--- src/rtl/pipeline_sink_responder.sv ---
// Purpose: clocked 4-phase receiver at the right end of an async pipeline, plus initiator on the backward error channel.
// Latency: Rack rises SYNC_STAGES+ACK_DELAY+2 clk edges after Rreq is first sampled high (longer when an error handshake runs first).
// Backpressure: Rack is withheld through HOLD and any error handshake; the next token is refused until Rreq and Rack have both returned to zero.
module pipeline_sink_responder #(
    parameter int SYNC_STAGES = 2,   // at least 2
    parameter int ACK_DELAY   = 2,
    parameter int CNT_W       = 16
) (
    input  logic             clk,
    input  logic             rst,
    input  logic             Rreq,
    output logic             Rack,
    output logic             REreq,
    input  logic             REack,
    input  logic             err_inject,
    output logic             err_pending,
    output logic             busy,
    output logic [CNT_W-1:0] token_count,
    output logic [CNT_W-1:0] cycle_time,
    output logic             cycle_valid
);

    localparam int DLY_W = (ACK_DELAY < 2) ? 1 : $clog2(ACK_DELAY + 1);

    typedef enum logic [2:0] {
        S_IDLE,
        S_ERR_REQ,
        S_ERR_REL,
        S_HOLD,
        S_ACK_HI,
        S_ACK_LO
    } state_t;

    logic [SYNC_STAGES-1:0] rreq_sync_q;
    logic [SYNC_STAGES-1:0] reack_sync_q;
    logic                   rreq_s;
    logic                   reack_s;

    state_t                 state_q;
    logic [DLY_W-1:0]       dly_q;
    logic                   rack_q;
    logic                   rereq_q;
    logic [CNT_W-1:0]       tok_q;

    logic                   err_q;
    logic                   err_d;
    logic                   err_clr;
    logic                   accept;

    logic [CNT_W-1:0]       cyc_cnt_q;
    logic [CNT_W-1:0]       cyc_cnt_d;
    logic [CNT_W-1:0]       cycle_time_q;
    logic                   cycle_valid_q;
    logic                   seen_q;

    assign rreq_s  = rreq_sync_q[SYNC_STAGES-1];
    assign reack_s = reack_sync_q[SYNC_STAGES-1];

    // Accept event: the idle FSM sees a new request; the error latch clears once the pipeline acknowledges the error.
    assign accept  = (state_q == S_IDLE) && rreq_s;
    assign err_clr = (state_q == S_ERR_REQ) && reack_s;

    // Multi-flop synchronizers for the two asynchronous inputs.
    always_ff @(posedge clk or negedge rst) begin
        if (!rst) begin
            rreq_sync_q  <= '0;
            reack_sync_q <= '0;
        end else begin
            rreq_sync_q  <= {rreq_sync_q[SYNC_STAGES-2:0], Rreq};
            reack_sync_q <= {reack_sync_q[SYNC_STAGES-2:0], REack};
        end
    end

    // Handshake FSM; Rack/REreq are registered alongside the state so they never glitch.
    always_ff @(posedge clk or negedge rst) begin
        if (!rst) begin
            state_q <= S_IDLE;
            dly_q   <= '0;
            rack_q  <= 1'b0;
            rereq_q <= 1'b0;
            tok_q   <= '0;
        end else begin
            case (state_q)
                S_IDLE: begin
                    if (rreq_s) begin
                        dly_q <= '0;
                        if (err_q) begin
                            state_q <= S_ERR_REQ;
                            rereq_q <= 1'b1;
                        end else begin
                            state_q <= S_HOLD;
                        end
                    end
                end
                S_ERR_REQ: begin
                    if (reack_s) begin
                        state_q <= S_ERR_REL;
                        rereq_q <= 1'b0;
                    end
                end
                S_ERR_REL: begin
                    if (!reack_s) begin
                        state_q <= S_HOLD;
                        dly_q   <= '0;
                    end
                end
                S_HOLD: begin
                    // One cycle even with zero delay, then ACK_DELAY more.
                    if (dly_q == DLY_W'(ACK_DELAY)) begin
                        state_q <= S_ACK_HI;
                        rack_q  <= 1'b1;
                        tok_q   <= tok_q + CNT_W'(1);
                    end else begin
                        dly_q <= dly_q + DLY_W'(1);
                    end
                end
                S_ACK_HI: begin
                    if (!rreq_s) begin
                        state_q <= S_ACK_LO;
                        rack_q  <= 1'b0;
                    end
                end
                S_ACK_LO: begin
                    // Return-to-zero cycle before another token may be accepted.
                    state_q <= S_IDLE;
                end
                default: begin
                    state_q <= S_IDLE;
                    rack_q  <= 1'b0;
                    rereq_q <= 1'b0;
                end
            endcase
        end
    end

    // Error latch next state: a new injection wins over a simultaneous clear.
    always_comb begin
        err_d = err_q;
        if (err_inject) begin
            err_d = 1'b1;
        end else if (err_clr) begin
            err_d = 1'b0;
        end
    end

    // Interval counter next state: restart at 1 on accept, otherwise count up and stick at all-ones.
    always_comb begin
        cyc_cnt_d = cyc_cnt_q;
        if (accept) begin
            cyc_cnt_d = CNT_W'(1);
        end else if (cyc_cnt_q != '1) begin
            cyc_cnt_d = cyc_cnt_q + CNT_W'(1);
        end
    end

    // Error latch and cycle-time measurement registers.
    always_ff @(posedge clk or negedge rst) begin
        if (!rst) begin
            err_q         <= 1'b0;
            cyc_cnt_q     <= '0;
            cycle_time_q  <= '0;
            cycle_valid_q <= 1'b0;
            seen_q        <= 1'b0;
        end else begin
            err_q     <= err_d;
            cyc_cnt_q <= cyc_cnt_d;
            if (accept) begin
                seen_q <= 1'b1;
                if (seen_q) begin
                    cycle_time_q  <= cyc_cnt_q;
                    cycle_valid_q <= 1'b1;
                end
            end
        end
    end

    assign Rack        = rack_q;
    assign REreq       = rereq_q;
    assign err_pending = err_q;
    assign busy        = (state_q != S_IDLE);
    assign token_count = tok_q;
    assign cycle_time  = cycle_time_q;
    assign cycle_valid = cycle_valid_q;

endmodule

--- config.mk ---
export PLATFORM = asap7
export DESIGN_NAME = pipeline_sink_responder
export DESIGN_NICKNAME = d
export VERILOG_FILES = /design/src/rtl/pipeline_sink_responder.sv
export SDC_FILE = /design/constraint.sdc
export NUM_CORES = 1
export LEC_CHECK = 0
export BUFFER_PORTS_ARGS = -buffer_cell BUFx2_ASAP7_75t_R
export CORE_MARGIN = 1
export CORE_UTILIZATION = 53
export CORNER = BC
export CTS_CLUSTER_DIAMETER = 20
export DETAILED_ROUTE_END_ITERATION = 10
export HOLD_SLACK_MARGIN = 10.0
export PLACE_DENSITY = 0.75
export SYNTH_ARGS = -nofsm -noshare
export SYNTH_HDL_FRONTEND = slang
export SYNTH_SLANG_ARGS = --single-unit
--- constraint.sdc ---
# times in ps, capacitances in fF
create_clock -name clk -period 190 [get_ports clk]
set_input_delay 38 -clock clk [delete_from_list [all_inputs] [get_ports clk]]
set_output_delay 38 -clock clk [all_outputs]
set_load 1 [all_outputs]
# Word-level counts from Yosys, hierarchy flattened
# Cells that the tools add are included.
# op_classes
n_addsub,3
n_eq_ne,14
n_mux,22
bitwise,2
reduce_logical,15
# op_table
op,n
adder 16 x 1 -> 16 bit (second input constant),2
2-to-1 mux 16 bit,2
inequality test 16 bit (second input constant),1
2-to-1 mux 3 bit,5
case mux 3 bit (5 select lines),1
inequality test 2 bit (second input constant),7
2-to-1 mux 2 bit,4
AND reduction 4 bit,2
OR reduction 4 bit,2
2-to-1 mux 1 bit,7
== test 3 x 2 -> 1 bit (second input constant),2
== test 3 bit (second input constant),2
case mux 1 bit (3 select lines),2
case mux 2 bit (3 select lines),1
nonzero test 3 bit,2
AND reduction 5 bit,1
AND reduction 2 bit,2
nonzero test 2 bit,2
== test 3 x 1 -> 1 bit (second input constant),1
zero test 3 bit,1
AND reduction 3 bit,1
adder 2 x 1 -> 2 bit (second input constant),1
== test 2 bit (second input constant),1
logical AND 1 bit,2
inverter 1 bit,2
# totals
regBits,62
input_bits,5
output_inout_bits,37

# Depth between registers and ports, before layout
# Gate-level depths: netlist of the first run.
# depth
word_depth,4
depth_mapped,7

# Worst setup path after synthesis of the first run
# OpenSTA, ideal clock, no wires.
# synth_timing
kind,reg2reg
from,reg state_q[2]
to,reg tok_q[12] (netlist: token_count[12])
setup_ps,15.2
arrival_ps,196.8
required_time_ps,174.8
setup_slack_ps,-22.0
path_stages_with_launch,8
period_less_slack_ps,212.0
cell_sequence,DFFASRHQNx1 > BUFx6f > NAND2x1 > OR5x1 > OR5x1 > BUFx3 > OR4x1 > XNOR2x1
# synth_via
elab_chain_len,2
# synth_lines
item,line,source
"start, declared",39,state_t state_q;
"start signal, assigned",77,state_q <= S_IDLE;
"start signal, assigned",88,state_q <= S_ERR_REQ;
"start signal, assigned",91,state_q <= S_HOLD;
== test 3 x 2 -> 1 bit,83,case (state_q)
AND reduction 2 bit (no source line),n/a,
"end signal, assigned",112,tok_q <= tok_q + CNT_W'(1);
"end, declared",43,logic [CNT_W-1:0] tok_q;
# No other way between the ends.
# A chain may end at the register's enable or synchronous reset.

# Worst setup path in the final report of the first run
# Ends and elaborated chain as after synthesis.

==> results of run 1 <==
logic make-up after synthesis:
kind of cell	Yosys count	share of synthesized area (%)
xor gates and xnor gates	18	6.569
other	1	0.09756
AOI/OAI and AO/OA	59	14.93
buffers and inverters	64	7.285
and+or+nand+nor	93	18.70
DFF	62	52.42
power groups by stage:
stage	registers, mW	clock network (mW)	logic [mW]
2_1_floorplan	0.673	0	0.615
3_3_place_gp	0.654	0	0.838
3_5_place_dp	0.657	0	0.847
4_1_cts	0.644	0.314	0.864
5_1_grt	0.652	0.332	0.964
6_report	0.645	0.313	0.919
placed cells by master, fill, tap and decap left out, types with 2 or more instances in the layout:
cell type,Yosys,routed
NAND2x1,25,24
XNOR2x2,14,14
XNOR2x1,4,4
AOI21x1,2,2
AO21x1,10,10
OA21x2,23,23
OR4x1,10,10
INVx3,0,3
DFFASRHQNx1,62,62
OAI21x1,9,9
INVx4,0,2
AND2x2,12,12
INVx1,51,50
BUFx6f,1,4
OR2x2,4,4
TIEHIx1,1,62
OA211x2,7,7
OR3x2,0,3
AND3x1,7,7
BUFx4f,0,2
OR3x1,24,21
AOI211x1,5,5
BUFx2,11,62
NOR2x1,7,6
OR5x1,3,2
BUFx3,1,45
routing by layer:
layer | vias up | global-route usage [%] | routed length [um]
M1 | 1224 | - | -
M4 | 32 | 2.370 | 90
M2 | 1816 | 18.35 | 297
M6 | 0 | 0 | 0
M7 | - | 0 | 0
M3 | 204 | 16.83 | 422
M5 | 0 | 3.169 | 29
flip-flops by register name, summed over array words and instances (netlist names):
signal        flops
REreq             1
Rack              1
cyc_cnt_q        16
cycle_time       16
cycle_valid       1
dly_q             2
err_pending       1
reack_sync_q      2
rreq_sync_q       2
seen_q            1
state_q           3
token_count      16
path summary, 6_finish.rpt:
path	from	end	slack (ps)	depth (start not counted)
setup / recovery	state_q[2]	token_count[12]	-6	5
hold / removal	Rreq	rreq_sync_q[0]	12	3
setup reg to reg	state_q[2]	token_count[12]	-6	5
hold reg to reg	rreq_sync_q[0]	rreq_sync_q[1]	31	1
max in group asynchronous	rst	cycle_time[7]	121	5
min in group asynchronous	rst	state_q[2]	20	4
worst min-delay path, stage by stage:
cell	delay (ps)
BUFx2	11
BUFx2	12
BUFx2	12
stage by stage:
stage	cell area (um^2)	total power, mW	setup WS [ps]	hold slack, ps
2_1_floorplan	47.62	1.287	-14.18	21.10
3_3_place_gp	54.69	1.492	-7.655	31.00
3_5_place_dp	54.69	1.503	-10.64	31.09
4_1_cts	57.10	1.822	-7.982	11.05
5_1_grt	58.68	1.948	-10.14	10.22
6_report	58.68	1.877	-6.191	12.21
final cells by class:
| class | count | area share (%) |
|---|---|---|
| Tap cell | 66 | 3.280 |
| Timing Repair Buffer | 104 | 14.91 |
| Inverter | 51 | 3.826 |
| Tie cell | 62 | 4.621 |
| Sequential cell | 62 | 40.05 |
| Clock buffer | 11 | 1.640 |
| Clock inverter | 5 | 0.6708 |
| Multi-Input combinational cell | 170 | 31.01 |
repair_timing:
item	in CTS	in global routing
hold buffers	9	2
endpoints found under the setup margin	30	32
pin swaps	3	6
endpoints found under the hold margin	21	2
cloned	0	2
gates resized for setup	5	9
setup buffers	3	11
==> out/summary.txt, run 1 <==
ratio of cells with drive above 1 in the final layout: 40.65%
worst path bufs/invs: 0
multi-input logic area: 18.20 um^2
CP delay by family, top: simple AND/OR/NAND/NOR gates
Final period util: 103.3%
Peak VDD IR: 0.007374 V
CP Capture Type: flip-flop
slew margin rel.: 83.95%
power share of the combinational group: 49.0%
starting density of the core: 55.14%
H-tree depth: 3
final hold violation count: 0
synth cell count leaders: DFFASRHQNx1 (62), INVx1 (51), NAND2x1 (25), OR3x1 (24), OA21x2 (23)
max-cap viol count: 0
Core Util, Final: 72.17%
Slowest-stage cell, CP: DFFASRHQNx1
first-pass GRT wire length: 1334 um
asr flop ratio synth: 100.0%
IO Pins: 42
hold crit path type: primary input to flip-flop
CTS clk-pin slew, worst paths: 26 ps
Filler cells: 432
wirelength, routed: 839 um
DRC: 0
switching part of the total: 36.23%
Cell variety after synth: 26
worst-margin pin slew: 51.36 ps
Reg power frac: 34.4%
Netlist Area Pre-Place: 44.83 um^2
Final min period: 196.2 ps
CTS root buf: BUFx2
hpwl dp: 596.9 um
CTS sink count: 62
total die area: 125.4 um^2
CTS max path bufs: 2
DR vias: 3276
#FFs+latches synth: 62
WL per Instance: 1.580 um
vias per cell: 6.169
most frequent cell after synthesis: DFFASRHQNx1
Yosys warnings: 1
Crit Path Category: flip-flop to flip-flop
crit path cell chain: NAND2x1, OR5x1, OR5x2, OR4x1, XNOR2x1
switching power: 679.9 uW
Setup-failing EPs final: 7
post-synth top area share: 52.42%
Post-Layout Cell Count: 531
Clock Skew: 4.559 ps
DR pass1 iterations: 2
Post-Route Setup TNS: -16.23 ps
Tot GR Track Use: 8.303%
CTS tree: built
Placer Congestion: 0.5186
RSZ-0062 raised after global routing: yes
Critical Path RT: 221 ps
Worst Path Arrival: 227 ps
slowest stage delay, CP: 51 ps
post-route ant nets: 0
Clock Power Share: 16.7%
placed insts: 488
Core Area: 81.31 um^2
largest net degree at the start of global routing: 30
failing checks: negative setup slack
latest clock arrival within the worst-skew pair: 46 ps
Syn Inst Count: 297
die width: 11.20 um
Slew Limit Fails: 0
Die Height: 11.20 um
Site Rows: 33
Mean Syn Cell Area: 0.1510 um^2
ant diodes: 0
power density over the cells: 31980 nW/um^2
LEAKAGE: 31.57 nW
CP startpoint kind: flip-flop
total CTS buffers: 9
GRT overflow: 0
Synth area leader: DFFASRHQNx1
vias in the first global route: 2939
Max FO, Critical Path: 7
status: finished, violations left
worst setup margin: -6.191 ps
predominant post-synthesis flop cell: DFFASRHQNx1
port buffer count: 41
sequential cell area: 23.50 um^2
sequential area share after synthesis: 52.42%
Net count, final: 465
Max Freq: 5097 MHz
Power Internal: 1.197 mW
top post-synthesis cells by area: DFFASRHQNx1 (52%), OA21x2 (5.2%), XNOR2x2 (5.0%)
initial DRC count: 93
area grow syn2layout: 30.89%
No activity file was read; power rests on OpenSTA's default activity.
==> run 2, diff against run 1 <==
- PLACE_DENSITY: 0.75 -> 0.77
==> out/summary.txt, run 2 (synthesis results as in run 1) <==
PnR Total Power: 1.937 mW
hpwl dp: 573.4 um
CP startpoint kind: flip-flop
CTS sink count: 62
CTS max path bufs: 2
M2 wire length: 269 um
first-pass GRT wire length: 1261 um
Max FO, Critical Path: 8
Crit Path Category: flip-flop to flip-flop
Max Freq: 5125 MHz
Site Rows: 33
Min Hold Slack: 12.21 ps
Critical Path RT: 222 ps
CTS clk-pin slew, worst paths: 22 ps
CTS root buf: BUFx2
Net count, final: 458
Setup-failing EPs final: 6
H-tree depth: 3
Filler cells: 400
die width: 11.20 um
ant diodes: 0
initial DRC count: 123
total CTS buffers: 9
Peak VDD IR: 0.008409 V
ratio of cells with drive above 1 in the final layout: 39.52%
Clock Skew: 3.343 ps
M3 WL post-DR: 373 um
CTS tree: built
worst setup margin: -5.122 ps
final hold violation count: 0
Die Height: 11.20 um
Place WS: -7.678 ps
latest clock arrival within the worst-skew pair: 45 ps
max-cap viol count: 0
Post-Route Setup TNS: -12.90 ps
Worst Path Arrival: 227 ps
WL per Instance: 1.443 um
DRC: 0
largest net degree at the start of global routing: 30
starting density of the core: 55.14%
placed insts: 491
GRT overflow: 0
worst-margin pin slew: 87.94 ps
IO Pins: 42
Post-Layout Cell Count: 524
wirelength, routed: 756 um
vias per cell: 6.013
Final min period: 195.1 ps
DR vias: 3151
slew margin rel.: 72.52%
Tot GR Track Use: 7.742%
vias in the first global route: 2821
area grow syn2layout: 30.50%
Slew Limit Fails: 0
status: finished, violations left
DR pass1 iterations: 2
power density over the cells: 33100 nW/um^2
Final period util: 102.7%
post-route ant nets: 0
hold crit path type: primary input to asynchronous set/reset pin
LEAKAGE: 31.60 nW
RSZ-0062 raised after global routing: yes
port buffer count: 41
total die area: 125.4 um^2
Core Area: 81.31 um^2
DR WL M4: 88 um
failing checks: negative setup slack
CP Capture Type: flip-flop
Placer Congestion: 0.5583
most frequent cells in the layout: DFFASRHQNx1 (62), TIEHIx1 (62), BUFx2 (57), INVx1 (50), BUFx3 (45)
## run 2: per-layer routing
layer / GRT usage [%] / vias up / share of wire (%)
M7: 0 / - / 0
M6: 0 / 0 / 0
M5: 2.529 / 0 / 3.3
M4: 2.727 / 32 / 12
M3: 14.81 / 212 / 49
M2: 18.11 / 1696 / 36
M1: - / 1211 / -
## run 2: path summary, 6_finish.rpt
kind	startpoint	end	slack [ps]	depth (start not counted)
max reg2reg	state_q[0]	token_count[15]	-5	4
max in group asynchronous	rst	cycle_time[7]	118	3
max	state_q[0]	token_count[15]	-5	4
min reg2reg	rreq_sync_q[0]	rreq_sync_q[1]	28	1
min in group clk	err_inject	err_pending	13	3
min	rst	state_q[1]	12	2
## run 2: power breakdown
group | leakage (nW) | internal, mW | switching (mW)
logic | 23.4 | 0.491 | 0.417
clock network | 1.38 | 0.209 | 0.175
registers | 6.85 | 0.584 | 0.0610
total | 31.6 | 1.28 | 0.653
## run 2: critical path, stage by stage (launching register included)
cell	delay (ps)
DFFASRHQNx1	50
OR5x1	39
OR5x2	50
OR4x1	32
XNOR2x1	10
## run 2: cell type report
cell class	count	area (um^2)	area share, %
Sequential cell	62	23.50	40.17
Multi-Input combinational cell	170	18.14	31.00
Timing Repair Buffer	97	8.223	14.05
Tie cell	62	2.712	4.635
Inverter	51	2.245	3.838
Tap cell	66	1.925	3.289
Clock buffer	15	1.677	2.866
Clock inverter	1	0.08748	0.1495
## run 2: stage by stage
stage	cell area [um^2]	util (%)
2_1_floorplan	47.62	-
3_3_place_gp	55.01	67.65
3_5_place_dp	55.01	67.65
4_1_cts	57.50	70.72
5_1_grt	58.51	71.96
6_report	58.51	71.96
## run 2: repair_timing
| item | CTS | global route |
|---|---|---|
| setup endpoints to repair | 24 | 24 |
| setup buffers | 1 | 10 |
| resized for setup | 8 | 4 |
| pin swaps | 2 | 3 |
| hold buffers | 6 | 0 |
| endpoints found under the hold margin | 26 | 0 |
==> run 3, diff against run 2 <==
- clock period: 190 -> 159 ps (I/O delays scaled with it)
==> out/summary.txt, run 3 (synthesis results as in run 1) <==
IO Pins: 42
power density over the cells: 38240 nW/um^2
most frequent cells in the layout: BUFx3 (94), DFFASRHQNx1 (62), TIEHIx1 (62), BUFx2 (52), INVx1 (38)
starting density of the core: 55.14%
Slew Limit Fails: 0
Critical Path RT: 191 ps
post-route ant nets: 0
Worst Path Arrival: 226 ps
WL per Instance: 1.623 um
Max FO, Critical Path: 8
ratio of cells with drive above 1 in the final layout: 50.10%
largest net degree at the start of global routing: 23
multi-input logic area: 18.68 um^2
CTS sink count: 62
Tot GR Track Use: 9.319%
Final min period: 193.9 ps
max-cap viol count: 0
DR vias: 3524
RSZ-0062 raised after global routing: yes
vias per cell: 6.045
Place WS: -27.63 ps
hpwl dp: 632.9 um
DR pass1 iterations: 2
die width: 11.20 um
Site Rows: 33
Placer Congestion: 0.5772
CTS clk-pin slew, worst paths: 27 ps
CTS max path bufs: 2
Setup-failing EPs final: 61
ant diodes: 0
CP Capture Type: flip-flop
Filler cells: 345
Die Height: 11.20 um
initial DRC count: 85
failing checks: negative setup slack
final hold violation count: 0
CTS root buf: BUFx2
PnR Total Power: 2.492 mW
total CTS buffers: 9
area grow syn2layout: 45.36%
CTS tree: built
worst-margin pin slew: 51.81 ps
commonest non-fill, non-tap cell in the layout: BUFx3
H-tree depth: 3
Net count, final: 517
LEAKAGE: 40.74 nW
first-pass GRT wire length: 1503 um
DRC: 0
worst setup margin: -34.93 ps
Final period util: 122.0%
wirelength, routed: 946 um
Post-Route Setup TNS: -1338 ps
vias in the first global route: 3249
Max Freq: 5156 MHz
final instance area: 65.17 um^2
status: finished, violations left
Peak VDD IR: 0.01126 V
sequential cell area: 23.50 um^2
hold crit path type: primary input to flip-flop
Core Area: 81.31 um^2
placed cell area: 57.49 um^2
slew margin rel.: 83.81%
GRT overflow: 0
total die area: 125.4 um^2
Clock Skew: 4.723 ps
port buffer count: 41
latest clock arrival within the worst-skew pair: 46 ps
Crit Path Category: flip-flop to flip-flop
CP startpoint kind: flip-flop
[run 3: cell types whose count changed in the layout (fill, tap and decap cells not counted), sizes merged]
| cell | before | now |
|---|---|---|
| BUF | 112 | 166 |
| INV | 52 | 57 |
[run 3: worst paths after layout]
| check | startpoint | end | slack [ps] | cells after the start |
|---|---|---|---|---|
| max in group asynchronous | rst | cyc_cnt_q[13] | 117 | 4 |
| max reg2reg | state_q[2] | token_count[15] | -35 | 6 |
| min in group asynchronous | rst | cycle_time[14] | 21 | 4 |
| max | state_q[2] | token_count[15] | -35 | 6 |
| min | REack | reack_sync_q[0] | 18 | 4 |
| min reg2reg | reack_sync_q[0] | reack_sync_q[1] | 33 | 1 |
[run 3: stage by stage]
| stage | util, % | std cells | hold slack [ps] |
|---|---|---|---|
| 2_1_floorplan | - | 358 | 14.90 |
| 3_3_place_gp | 70.70 | 516 | 30.88 |
| 3_5_place_dp | 70.70 | 516 | 31.69 |
| 4_1_cts | 77.78 | 568 | 16.70 |
| 5_1_grt | 80.15 | 583 | 16.04 |
| 6_report | 80.15 | 583 | 18.04 |
[run 3: metal layers]
| layer | global-route usage (%) | vias to the layer above | routed length [um] |
|---|---|---|---|
| M7 | 0 | - | 0 |
| M6 | 0 | 0 | 0 |
| M5 | 2.529 | 0 | 23 |
| M4 | 2.110 | 28 | 99 |
| M3 | 19.58 | 222 | 500 |
| M2 | 21.25 | 1944 | 323 |
| M1 | - | 1330 | - |
[run 3: power by group]
part           internal, mW  total [mW]  switching (mW)
combinational         0.758        1.34           0.583
sequential            0.697       0.767          0.0696
clock                 0.143       0.384           0.241
total                  1.60        2.49           0.894
[run 3: repair_timing]
action / CTS / global route
hold buffers: 11 / 0
setup buffers: 23 / 16
pin swaps: 24 / 13
gates cloned: 3 / 0
setup endpoints to repair: 67 / 71
hold endpoints to repair: 14 / 0
resized for setup: 42 / 17
[run 3: worst max-delay path, cell delays in order (launching register included)]
cell	delay [ps]
DFFASRHQNx1	50
NAND2x1	8
OR5x1	32
OR5x1	36
BUFx6f	17
OR4x1	27
XNOR2x1	10
[run 3: final cells by class]
type,instances,share of cell area [%]
clock buffer,10,1.365
clock inverter,6,0.8054
inverter,51,3.826
multi-input combinational,170,28.66
sequential,62,36.06
tap,66,2.953
tie,62,4.161
timing repair buffer,156,22.17
